`src/rtl/oam_dma_engine_if.sv`:
```
// Bus bundle for the OAM DMA engine: CPU register port, source read port,
// OAM write port and the M-cycle tick.
interface oam_dma_engine_if;
  logic        tick;
  logic [15:0] cpu_addr;
  logic [7:0]  cpu_wdata;
  logic        cpu_write_en;
  logic        cpu_read_en;
  logic [7:0]  cpu_rdata;
  logic [15:0] dma_addr;
  logic        dma_read_en;
  logic [7:0]  dma_rdata;
  logic [7:0]  oam_addr;
  logic [7:0]  oam_wdata;
  logic        oam_write_en;
  logic        dma_active;

  // Engine side
  modport slave (
    input  tick, cpu_addr, cpu_wdata, cpu_write_en, cpu_read_en, dma_rdata,
    output cpu_rdata, dma_addr, dma_read_en, oam_addr, oam_wdata,
    oam_write_en, dma_active
  );

  // System / environment side
  modport master (
    output tick, cpu_addr, cpu_wdata, cpu_write_en, cpu_read_en, dma_rdata,
    input  cpu_rdata, dma_addr, dma_read_en, oam_addr, oam_wdata,
    oam_write_en, dma_active
  );
endinterface

```
`src/rtl/oam_dma_engine.sv`:
```
// DMG OAM DMA controller: owns the FF46 source/trigger register and copies
// XFER_LEN bytes from page {src_hi,00} into OAM, one byte per M-cycle tick.
//
// state | meaning
// IDLE  | no transfer, buses released
// DELAY | trigger seen, waiting one M-cycle before moving bytes
// XFER  | reading source byte idx and writing it to OAM on each tick
module oam_dma_engine #(
  parameter logic [15:0] DMA_REG_ADDR = 16'hFF46,
  parameter int          XFER_LEN     = 160,
  parameter logic [7:0]  MIRROR_BASE  = 8'hE0
) (
  input  logic            clk,
  input  logic            reset,
  oam_dma_engine_if.slave bus
);

  typedef enum logic [1:0] {IDLE, DELAY, XFER} state_t;

  localparam logic [7:0] LAST_IDX = 8'(XFER_LEN - 1);

  state_t      state;
  logic [7:0]  src_hi;
  logic [7:0]  idx;
  logic [7:0]  eff_hi;
  logic [15:0] dma_addr_q;
  logic [7:0]  oam_addr_q;
  logic        active_q;
  logic        read_en_q;
  logic        reg_sel;
  logic        trigger;

  assign reg_sel = (bus.cpu_addr == DMA_REG_ADDR);
  assign trigger = bus.cpu_write_en && reg_sel;

  // Echo RAM (E000-FDFF) aliases work RAM 0x2000 lower
  assign eff_hi = (src_hi >= MIRROR_BASE) ? (src_hi - 8'h20) : src_hi;

  assign bus.cpu_rdata    = (bus.cpu_read_en && reg_sel) ? src_hi : 8'hFF;
  // The write strobe follows the tick directly so a byte is committed in the
  // same clk the source data is valid; reset clears state and kills it at once.
  assign bus.oam_write_en = (state == XFER) && bus.tick;
  assign bus.oam_wdata    = bus.dma_rdata;
  assign bus.dma_addr     = dma_addr_q;
  assign bus.oam_addr     = oam_addr_q;
  assign bus.dma_active   = active_q;
  assign bus.dma_read_en  = read_en_q;

  // Transfer FSM with registered bus outputs; a trigger write always wins and
  // restarts from DELAY, even when it lands on the final byte's tick.
  always_ff @(posedge clk or posedge reset) begin
    if (reset) begin
      state      <= IDLE;
      src_hi     <= 8'hFF;
      idx        <= 8'd0;
      dma_addr_q <= 16'h0000;
      oam_addr_q <= 8'd0;
      active_q   <= 1'b0;
      read_en_q  <= 1'b0;
    end else if (trigger) begin
      src_hi    <= bus.cpu_wdata;
      state     <= DELAY;
      idx       <= 8'd0;
      active_q  <= 1'b0;
      read_en_q <= 1'b0;
    end else begin
      case (state)
        IDLE: begin
        end
        DELAY: begin
          if (bus.tick) begin
            state      <= XFER;
            idx        <= 8'd0;
            dma_addr_q <= {eff_hi, 8'h00};
            oam_addr_q <= 8'd0;
            active_q   <= 1'b1;
            read_en_q  <= 1'b1;
          end
        end
        XFER: begin
          if (bus.tick) begin
            if (idx == LAST_IDX) begin
              state     <= IDLE;
              active_q  <= 1'b0;
              read_en_q <= 1'b0;
            end else begin
              idx        <= idx + 8'd1;
              dma_addr_q <= {eff_hi, idx + 8'd1};
              oam_addr_q <= idx + 8'd1;
            end
          end
        end
        default: begin
          state     <= IDLE;
          active_q  <= 1'b0;
          read_en_q <= 1'b0;
        end
      endcase
    end
  end

endmodule

```
`src/flat_wrapper.sv`:
```
// flat-port wrapper written by rule: the top's interface ports become plain ports
module oam_dma_engine_flat 
#(
  parameter logic [15:0] DMA_REG_ADDR = 16'hFF46,
  parameter int          XFER_LEN     = 160,
  parameter logic [7:0]  MIRROR_BASE  = 8'hE0
)
  (clk, reset, bus_tick, bus_cpu_addr, bus_cpu_wdata, bus_cpu_write_en, bus_cpu_read_en, bus_dma_rdata, bus_cpu_rdata, bus_dma_addr, bus_dma_read_en, bus_oam_addr, bus_oam_wdata, bus_oam_write_en, bus_dma_active);
  oam_dma_engine_if bus_i ();
  input  logic clk;
  input  logic reset;
  input wire logic [$bits(bus_i.tick)-1:0] bus_tick;
  input wire logic [$bits(bus_i.cpu_addr)-1:0] bus_cpu_addr;
  input wire logic [$bits(bus_i.cpu_wdata)-1:0] bus_cpu_wdata;
  input wire logic [$bits(bus_i.cpu_write_en)-1:0] bus_cpu_write_en;
  input wire logic [$bits(bus_i.cpu_read_en)-1:0] bus_cpu_read_en;
  input wire logic [$bits(bus_i.dma_rdata)-1:0] bus_dma_rdata;
  output wire logic [$bits(bus_i.cpu_rdata)-1:0] bus_cpu_rdata;
  output wire logic [$bits(bus_i.dma_addr)-1:0] bus_dma_addr;
  output wire logic [$bits(bus_i.dma_read_en)-1:0] bus_dma_read_en;
  output wire logic [$bits(bus_i.oam_addr)-1:0] bus_oam_addr;
  output wire logic [$bits(bus_i.oam_wdata)-1:0] bus_oam_wdata;
  output wire logic [$bits(bus_i.oam_write_en)-1:0] bus_oam_write_en;
  output wire logic [$bits(bus_i.dma_active)-1:0] bus_dma_active;
  assign bus_i.tick = bus_tick;
  assign bus_i.cpu_addr = bus_cpu_addr;
  assign bus_i.cpu_wdata = bus_cpu_wdata;
  assign bus_i.cpu_write_en = bus_cpu_write_en;
  assign bus_i.cpu_read_en = bus_cpu_read_en;
  assign bus_i.dma_rdata = bus_dma_rdata;
  assign bus_cpu_rdata = bus_i.cpu_rdata;
  assign bus_dma_addr = bus_i.dma_addr;
  assign bus_dma_read_en = bus_i.dma_read_en;
  assign bus_oam_addr = bus_i.oam_addr;
  assign bus_oam_wdata = bus_i.oam_wdata;
  assign bus_oam_write_en = bus_i.oam_write_en;
  assign bus_dma_active = bus_i.dma_active;
  oam_dma_engine #(.DMA_REG_ADDR(DMA_REG_ADDR), .XFER_LEN(XFER_LEN), .MIRROR_BASE(MIRROR_BASE)) u_core (.clk(clk), .reset(reset), .bus(bus_i));
endmodule
```
`config.mk`:
```
export PLATFORM = ihp-sg13g2
export DESIGN_NAME = oam_dma_engine_flat
export DESIGN_NICKNAME = d
export VERILOG_FILES = /design/src/rtl/oam_dma_engine_if.sv /design/src/rtl/oam_dma_engine.sv /design/src/flat_wrapper.sv
export SDC_FILE = /design/constraint.sdc
export NUM_CORES = 1
export LEC_CHECK = 0
export ABC_AREA = 1
export BUFFER_PORTS_ARGS = -buffer_cell sg13g2_buf_2
export CORE_UTILIZATION = 30
export CTS_BUF_LIST = sg13g2_buf_16
export CTS_CLUSTER_DIAMETER = 150
export DETAILED_ROUTE_END_ITERATION = 8
export GPL_TIMING_DRIVEN = 0
export SETUP_SLACK_MARGIN = 0.3
export SLEW_MARGIN = 20
export SYNTH_ARGS = -nofsm -noshare
export SYNTH_HDL_FRONTEND = slang
export SYNTH_SLANG_ARGS = --single-unit
```
`constraint.sdc`:
```
create_clock -name clk -period 1.45 [get_ports clk]
set_input_delay 0.0725 -clock clk [delete_from_list [all_inputs] [get_ports clk]]
set_output_delay 0.0725 -clock clk [all_outputs]
set_load 0.05 [all_outputs]
```
==> flow_summary.json, run 1 <==
{
  "outcome": "completed",
  "initial_core_util_pct": 31.2,
  "synth.area.top_cells": "dfrbpq_1 (54%), nand2_1 (14%), o21ai_1 (7.3%)",
  "synth_cells": 211,
  "ctsHtreeMaxLevel": 3,
  "ys_warn_count": 1,
  "vias": 1599,
  "synthesis.nets": 248,
  "cp_cell_sequence": "nand3_1 > buf_1 > nor3_2 > buf_2 > buf_1 > nand3_1 > nand2_1 > nand2_1 > nand2_1 > nand2_1",
  "period_needed_ps": 1110,
  "hold_violations": 0,
  "grt_max_degree": 9,
  "nWellTaps": 0,
  "metal2_length_microns": 4100,
  "nNetsFinal": 360,
  "drv_cap": 0,
  "crit_path_start_kind": "flop",
  "max_slew_margin_pct": 91.0,
  "area_delta_synth_final_pct": 46.6,
  "cts-root-buf": "buf_16",
  "crit_fanout": 4,
  "io_buffer_count": 71,
  "drt_first_pass_iters": 4,
  "p_per_area_mw_per_mm2": 668,
  "cpMostUsedCell": "nand2_1",
  "multi_input_area_sq_mm": 0.00118,
  "yosysTopAreaCell": "dfrbpq_1",
  "dp_hpwl_microns": 5400,
  "wl_per_cell_microns": 21.7,
  "min_path_type": "input port to flop",
  "row_count": 26,
  "clock.fmax_mhz": 900,
  "syn_area_per_cell_sq_um": 14.7,
  "skew_ps": 2.71,
  "setup_viol": 0,
  "cts_hold_buf": 0,
  "synth_common_cells": "nand2_1 (61), dfrbpq_1 (34), o21ai_1 (25)",
  "tritoncts": "done",
  "drv_fanout": 0,
  "fillers": 621,
  "yosysSeqAreaShare_pct": 53.7,
  "die_w_microns": 137,
  "drt-total-wl_microns": 7130,
  "dieArea_sq_mm": 0.0187,
  "ant_nets": 0,
  "post-place-cells": 292,
  "grt_pass1_vias": 1662,
  "rsz0062_at_grt": "yes",
  "grt_overflow": 0,
  "max_stage_delay_ps": 180,
  "drc": 0,
  "synth-seq-cells": 34,
  "yosysTopAreaCellShare_pct": 53.7,
  "ios": 80,
  "worst_pin_slew_ps": 226,
  "die_h_microns": 137,
  "pre_cts_ws_ps": -76.0,
  "cts_buffer_depth": 2,
  "drive_gt1_share_pct": 35.7,
  "end_kind": "flop",
  "vdd_drop_max_mv": 6.07,
  "grt_use_total_pct": 5.32,
  "crit_buf_inv": 3,
  "wl_metal3_microns": 2950,
  "slowest_stage": "dfrbpq_2",
  "antenna_found_initial": 0,
  "clock-sinks": 34,
  "wl_metal4_microns": 76,
  "cp_top_family": "simple AND/OR/NAND/NOR gates",
  "cp.required_ps": 1490,
  "ff_latch_area_sq_mm": 0.00167,
  "syn_area_sq_mm": 0.00310,
  "gp_congestion": 0.563,
  "cts_made_buffers": 9,
  "p_leak_nw": 365,
  "path_clk_slew_ps": 20,
  "final_util_pct": 45.7,
  "synth_cell_types": 21,
  "drv_slew": 0,
  "coreArea_sq_mm": 0.00995,
  "synth_most_common_cell": "nand2_1",
  "final_cells": 328,
  "vias_per_cell": 4.88,
  "synth_ff_type": "dfrbpq_1",
  "crit_type": "flop to flop",
  "grt_pass1_wl_microns": 10600,
  "diodes": 0,
  "setup_slack_ps": 339,
  "finalCritPeriodShare_pct": 76.6,
  "drtIter0Drc": 78,
  "clk_latency_ps": 160,
  "arrival_ps": 1150
}
-- logic make-up after synthesis --
family | Yosys count | synth area share (%)
and+or+nand+nor | 104 | 27.7
buffers and inverters | 44 | 10.0
AOI/OAI and AO/OA | 29 | 8.65
DFF | 34 | 53.7
-- stage by stage --
step	setup TNS [ps]	cell area, sq um	power (mW)	hold WS, ps
after floorplan	0	3110	1.64	154
after global placement	0	3750	1.76	215
after detailed placement	-268	3820	1.77	214
after CTS	0	4410	3.04	38.0
after global routing	0	4550	3.13	35.4
final	0	4550	3.04	51.9
-- placed cells by master (no fill, tap or decap), types with 4 or more instances in the layout --
cell type  count
buf_2         73
nand2_1       58
buf_1         44
dfrbpq_1      30
inv_1         29
o21ai_1       25
nand2_2       12
nor2_1        11
buf_16        10
nor3_2         4
nor2_2         4
buf_8          4
dfrbpq_2       4
-- path summary, 6_finish.rpt --
check | slack [ps] | start | cells past startpoint | to
min | 50 | bus_cpu_wdata[1] | 2 | u_core.src_hi[1]
max | 340 | u_core.idx[0] | 10 | u_core.idx[7]
min reg2reg | 280 | u_core.bus.dma_addr[10] | 2 | u_core.bus.dma_addr[10]
max reg2reg | 340 | u_core.idx[0] | 10 | u_core.idx[7]
max in group asynchronous | 750 | reset | 5 | u_core.src_hi[4]
min in group asynchronous | 410 | reset | 4 | u_core.idx[7]
-- what timing repair did --
item | 4_1_cts | 5_1_grt
resized for setup | 15 | 9
setup buffers | 10 | 10
pin swaps | 4 | 7
setup endpoints to repair | 23 | 21
-- registers in the layout, indices dropped and copies added, names as in the netlist --
signal               cells
u_core.bus.oam_addr      7
u_core.idx               8
u_core.src_hi            8
u_core.state             2
u_core.bus.dma_addr      9
-- layer usage --
metal / global-route usage, % / vias to the layer above / part of all wire (%)
Metal1: - / 908 / -
Metal2: 14.0 / 677 / 58
Metal3: 7.95 / 14 / 41
Metal4: 0 / 0 / 1.1
Metal5: 0 / - / 0
-- power breakdown --
| part | internal, mW | switching [mW] |
|---|---|---|
| Clock | 0.914 | 0.339 |
| Sequential | 1.37 | 0.0260 |
| Combinational | 0.134 | 0.258 |
-- final cells by class --
class | instances | area share, %
Buffer | 21 | 4.07
Clock buffer | 9 | 8.97
Clock inverter | 7 | 0.838
Inverter | 23 | 2.79
Multi-Input combinational cell | 133 | 26.0
Sequential cell | 34 | 36.8
Timing Repair Buffer | 101 | 20.6
Power figures use the tool's default switching activity.
==> run 2: changes to the inputs <==
- ABC_AREA: 1 -> 0
- clock period: 1.45 -> 1.13 ns (I/O delays scaled with it)
==> run 2 against run 1 <==
  * The run now ends with negative setup slack unresolved
  * Largest cell class is now buffers
  * Worst hold slack lost 25 ps
  * Critical endpoint is now u_core.bus.oam_addr[4]
  * Global-route usage increased by 1.1 points
  * Utilization grew 11 points
  * Non-clock buffer count grew 25
  * Clock power up 30%
  * Synthesized cell count is 10% lower
  * Area after synthesis increased by 1.3%
  * Sequential power rose by 18%
  * Flip-flop and latch count unchanged
  * Register-to-register slack lost 570 ps
  * Critical path type unchanged
  * Critical path depth shrank 1
==> flow_summary.json, run 2 <==
{
  "ff_latch_area_sq_mm": 0.00167,
  "outcome": "finished, violations left",
  "skew_ps": 2.57,
  "crit_fanout": 8,
  "multi_input_area_sq_mm": 0.00142,
  "yosysTopAreaCell": "dfrbpq_1",
  "hold_violations": 0,
  "hold_depth": 2,
  "synth_common_cells": "dfrbpq_1 (34), buf_1 (23), a21oi_1 (19), o21ai_1 (19)",
  "period_needed_ps": 1360,
  "yosysSeqAreaShare_pct": 53.0,
  "grt_use_total_pct": 6.43,
  "reg2reg_from": "u_core.idx[3]",
  "clk_latency_ps": 160,
  "busiest_layer": "Metal2",
  "grt_use_metal2_pct": 17.7,
  "diodes": 0,
  "yosysTopAreaCellShare_pct": 53.0,
  "grt_overflow": 0,
  "drv_fanout": 0,
  "p_per_area_mw_per_mm2": 599,
  "gp_congestion": 0.503,
  "wl_metal4_microns": 866,
  "rr_endpoint": "u_core.bus.oam_addr[4]",
  "post-place-cells": 274,
  "end_kind": "flop",
  "final_cell_mix": "buf_2 (65), buf_1 (46), dfrbpq_1 (30)",
  "ctsHtreeMaxLevel": 3,
  "vdd_drop_max_mv": 7.64,
  "crit_path_start_kind": "flop",
  "grt_pass1_wl_microns": 13300,
  "placed_area_sq_mm": 0.00402,
  "arrival_ps": 1410,
  "cpMostUsedCell": "buf_16",
  "synth.area.top_cells": "dfrbpq_1 (53%), a21oi_1 (5.5%), o21ai_1 (5.5%)",
  "die_h_microns": 137,
  "final_cells": 324,
  "tritoncts": "done",
  "worst_pin_slew_ps": 239,
  "crit_type": "flop to flop",
  "syn_area_per_cell_sq_um": 16.5,
  "use_metal4_pct": 0.220,
  "p_leak_nw": 336,
  "setup_slack_ps": -232,
  "r2r_slack_ps": -230,
  "pre_cts_ws_ps": -520,
  "ios": 80,
  "synth-seq-cells": 34,
  "syn_area_sq_mm": 0.00314,
  "violations": "negative setup slack",
  "cp.required_ps": 1170,
  "io_buffer_count": 71,
  "metal2_length_microns": 5290,
  "antenna_found_initial": 0,
  "ant_nets": 0,
  "grt_pass1_vias": 1875,
  "final_common_cell": "buf_2",
  "rsz0062_at_grt": "yes",
  "max_slew_margin_pct": 90.5,
  "nWellTaps": 0,
  "final_area_sq_mm": 0.00567,
  "slowest_stage": "dfrbpq_1",
  "setup_viol": 25,
  "max_stage_delay_ps": 240,
  "initial_core_util_pct": 31.4,
  "synth_ff_type": "dfrbpq_1",
  "holdPathEnd": "u_core.src_hi[5]",
  "cts-root-buf": "buf_16",
  "cp_cell_sequence": "and2_2 > nand4_1 > a22oi_1 > buf_2 > or2_1 > buf_8 > buf_16 > buf_16 > a21o_1",
  "wl_per_cell_microns": 30.4,
  "metal3_usage_pct": 9.00,
  "cts_buffer_depth": 2,
  "min_path_type": "input port to flop",
  "drtIter0Drc": 150,
  "die_w_microns": 137,
  "clock.fmax_mhz": 734,
  "cts_made_buffers": 9,
  "dp_hpwl_microns": 5920,
  "largest_reg_flops": 9,
  "ys_warn_count": 1,
  "synth_most_common_cell": "dfrbpq_1",
  "drv_cap": 0,
  "drv_slew": 0,
  "dieArea_sq_mm": 0.0189,
  "finalCritPeriodShare_pct": 120,
  "synthesis.nets": 227,
  "hold_ws_ps": 26.6,
  "vias": 1870,
  "synth_cells": 190,
  "grt_max_degree": 9,
  "drc": 0,
  "wl_metal3_microns": 3710,
  "path_clk_slew_ps": 20,
  "area_delta_synth_final_pct": 80.5,
  "row_count": 26,
  "clock-sinks": 34,
  "drt-total-wl_microns": 9870,
  "vias_per_cell": 5.77,
  "cts_hold_buf": 0,
  "nNetsFinal": 356,
  "drive_gt1_share_pct": 50.0,
  "worst_r2r_path_depth": 9,
  "coreArea_sq_mm": 0.0100,
  "worstHoldStart": "bus_cpu_wdata[5]",
  "fillers": 511,
  "synth_cell_types": 27,
  "drt_first_pass_iters": 4
}
## run 2: layer usage
layer,up-vias,share of wire [%]
Metal1,924,-
Metal2,855,54
Metal3,91,38
Metal4,0,8.8
Metal5,-,0
## run 2: worst max path at each step
stage,start,to,slack (ps),cells past startpoint
after global routing,u_core.idx[3],u_core.bus.oam_addr[4],-280,9
after detailed placement,u_core.idx[0],u_core.bus.oam_addr[4],-520,10
after CTS,u_core.idx[0],u_core.bus.oam_addr[4],-140,10
final,u_core.idx[3],u_core.bus.oam_addr[4],-230,9
after global placement,u_core.idx[0],u_core.bus.oam_addr[4],-260,9
after floorplan,u_core.state[1],u_core.bus.oam_addr[1],-130,9
## run 2: layout make-up
class / instances / area share (%)
Sequential cell: 34 / 29.5
Timing Repair Buffer: 118 / 28.3
Multi-Input combinational cell: 122 / 25.0
Buffer: 29 / 8.67
Clock buffer: 9 / 7.20
Clock inverter: 7 / 0.672
Inverter: 5 / 0.608
## run 2: cell families after synthesis
logic type	after synthesis	share of synthesized area, %
AND/OR/NAND/NOR	65	18.6
AO/OA/AOI/OAI	48	15.0
flip-flops	34	53.0
buffers and inverters	34	9.01
XOR/XNOR	7	3.23
multiplexers	2	1.15
## run 2: power by group
part	internal [mW]	total, mW	switching (mW)
logic	0.0552	0.125	0.0698
registers	1.64	1.64	0.00103
clock network	1.17	1.63	0.461
## run 2: through the flow
step | setup TNS, ps | util, % | total power [mW]
floorplan | -1840 | - | 1.70
global placement | -4960 | 39.3 | 1.75
detailed placement | -11220 | 40.2 | 1.76
CTS | -2580 | 50.5 | 3.40
global route | -5490 | 56.7 | 3.48
finish | -4470 | 56.7 | 3.40
## run 2: worst max-delay path, delay by kind of cell, from the launching register on
kind                   cells  cell delay [ps]
AND/OR/NAND/NOR            3              430
buffers and inverters      4              370
flip-flops                 1              240
AO/OA/AOI/OAI              2              210
## run 2: repair_timing
action / CTS / global route
setup buffers: 26 / 8
setup endpoints to repair: 43 / 43
pin swaps: 10 / 16
gates resized for setup: 50 / 55
==> run 3: changes to the inputs <==
- BUFFER_PORTS_ARGS: -buffer_cell sg13g2_buf_2 -> not set
- CELL_PAD_IN_SITES_DETAIL_PLACEMENT: not set -> 0
- CELL_PAD_IN_SITES_GLOBAL_PLACEMENT: not set -> 1
- CTS_BUF_LIST: sg13g2_buf_16 -> not set
- DONT_BUFFER_PORTS: not set -> 1
- PLACE_DENSITY_LB_ADDON: not set -> 0.1
==> run 3 against run 2 <==
  * The flow still finishes with violations (negative setup slack)
  * Fmax grew 0.76%
  * Worst hold slack improved by 4.1 ps
  * Utilization fell by 13 points
  * Non-clock buffer count fell by 69
  * Power down 32%
  * Setup slack better by 10 ps
==> flow_summary.json, run 3 (synthesized netlist as in run 2, its figures left out) <==
{
  "drtIter0Drc": 57,
  "ant_nets": 0,
  "final_cell_mix": "buf_1 (37), dfrbpq_1 (21), o21ai_1 (19)",
  "wl_per_cell_microns": 32.2,
  "path_clk_slew_ps": 40,
  "cts_buffer_depth": 2,
  "die_w_microns": 137,
  "nWellTaps": 0,
  "ctsHtreeMaxLevel": 3,
  "rsz0062_at_grt": "yes",
  "drv_slew": 0,
  "clk_latency_ps": 220,
  "coreArea_sq_mm": 0.0100,
  "drv_cap": 0,
  "violations": "negative setup slack",
  "tritoncts": "done",
  "largest_reg_flops": 9,
  "min_path_type": "input port to flop",
  "drt-total-wl_microns": 8180,
  "initial_core_util_pct": 31.4,
  "dieArea_sq_mm": 0.0189,
  "drive_gt1_share_pct": 34.6,
  "cpMostUsedCell": "buf_16",
  "vias_per_cell": 6.00,
  "worst_pin_slew_ps": 253,
  "ios": 80,
  "fillers": 631,
  "gp_congestion": 0.529,
  "grt_overflow": 0,
  "drt_first_pass_iters": 4,
  "io_buffer_count": 0,
  "die_h_microns": 137,
  "finalCritPeriodShare_pct": 120,
  "area_delta_synth_final_pct": 39.8,
  "arrival_ps": 1460,
  "grt_use_total_pct": 5.88,
  "vdd_drop_max_mv": 4.39,
  "crit_path_start_kind": "flop",
  "max_stage_delay_ps": 280,
  "grt_pass1_vias": 1600,
  "slowest_stage": "dfrbpq_2",
  "setup_viol": 22,
  "setup_tns_ps": -3560,
  "grt_max_degree": 9,
  "dp_hpwl_microns": 6060,
  "diodes": 0,
  "p_per_area_mw_per_mm2": 529,
  "end_kind": "flop",
  "cp_cell_sequence": "nor2b_2 > nand2_2 > inv_8 > a22oi_1 > buf_2 > or2_1 > buf_8 > buf_16 > buf_16 > a21o_1",
  "grt_pass1_wl_microns": 12000,
  "p_leak_nw": 379,
  "cts-root-buf": "buf_4",
  "clock-sinks": 34,
  "clock.fmax_mhz": 740,
  "cp.required_ps": 1240,
  "nNetsFinal": 287,
  "drc": 0,
  "cp_top_family": "buffers and inverters",
  "final_util_pct": 43.9,
  "finalPower_mw": 2.32,
  "vias": 1525,
  "row_count": 26,
  "final_common_cell": "buf_1",
  "crit_fanout": 8,
  "outcome": "finished, violations left",
  "crit_type": "flop to flop",
  "drv_fanout": 0,
  "crit_buf_inv": 5,
  "period_needed_ps": 1350,
  "hold_violations": 0,
  "setup_slack_ps": -221,
  "max_slew_margin_pct": 89.9,
  "cts_made_buffers": 9,
  "antenna_found_initial": 0,
  "skew_ps": 4.61
}
==> run 3: power breakdown <==
group,internal [mW],switching [mW]
Clock,0.308,0.299
Combinational,0.0295,0.0544
Sequential,1.63,0.00514
==> run 3: through the flow <==
stage	setup slack, ps	cell area (sq um)	instances	hold WS (ps)
final	-221	4390	254	30.7
after CTS	-240	4090	243	16.1
after floorplan	-133	3280	190	128
after global routing	-293	4390	254	12.7
after global placement	-316	3280	190	131
after detailed placement	-547	3380	204	132
==> run 3: worst paths after layout <==
kind | to | start | slack, ps | cells after the start
setup / recovery | u_core.bus.oam_addr[3] | u_core.state[1] | -220 | 10
hold / removal | u_core.state[0] | bus_tick | 30 | 2
setup reg to reg | u_core.bus.oam_addr[3] | u_core.state[1] | -220 | 10
hold reg to reg | u_core.bus.dma_addr[12] | u_core.src_hi[4] | 320 | 1
max in group asynchronous | u_core.bus.oam_addr[0] | reset | 630 | 3
min in group asynchronous | u_core.src_hi[5] | reset | 120 | 2
==> run 3: layout make-up <==
type                       count  area (sq um)  share of cell area [%]
sequential                    34          1690                    38.4
multi-input combinational    122          1350                    30.8
timing repair buffer          49           700                    15.9
buffer                        29           448                    10.2
clock buffer                   9           131                    2.97
inverter                       5          41.7                   0.950
clock inverter                 6          32.7                   0.743
==> run 3: routing by layer <==
layer	wire length, microns	up-vias	GRT usage (%)
Metal4	276	0	0.245
Metal5	0	-	0
Metal3	3260	33	8.38
Metal1	-	785	-
Metal2	4650	707	15.9
==> run 3: timing repair <==
action | CTS | global route
setup buffers | 15 | 11
pin swaps | 9 | 6
hold endpoints to repair | 9 | 0
resized for setup | 52 | 22
setup endpoints to repair | 50 | 43
hold buffers | 9 | 0
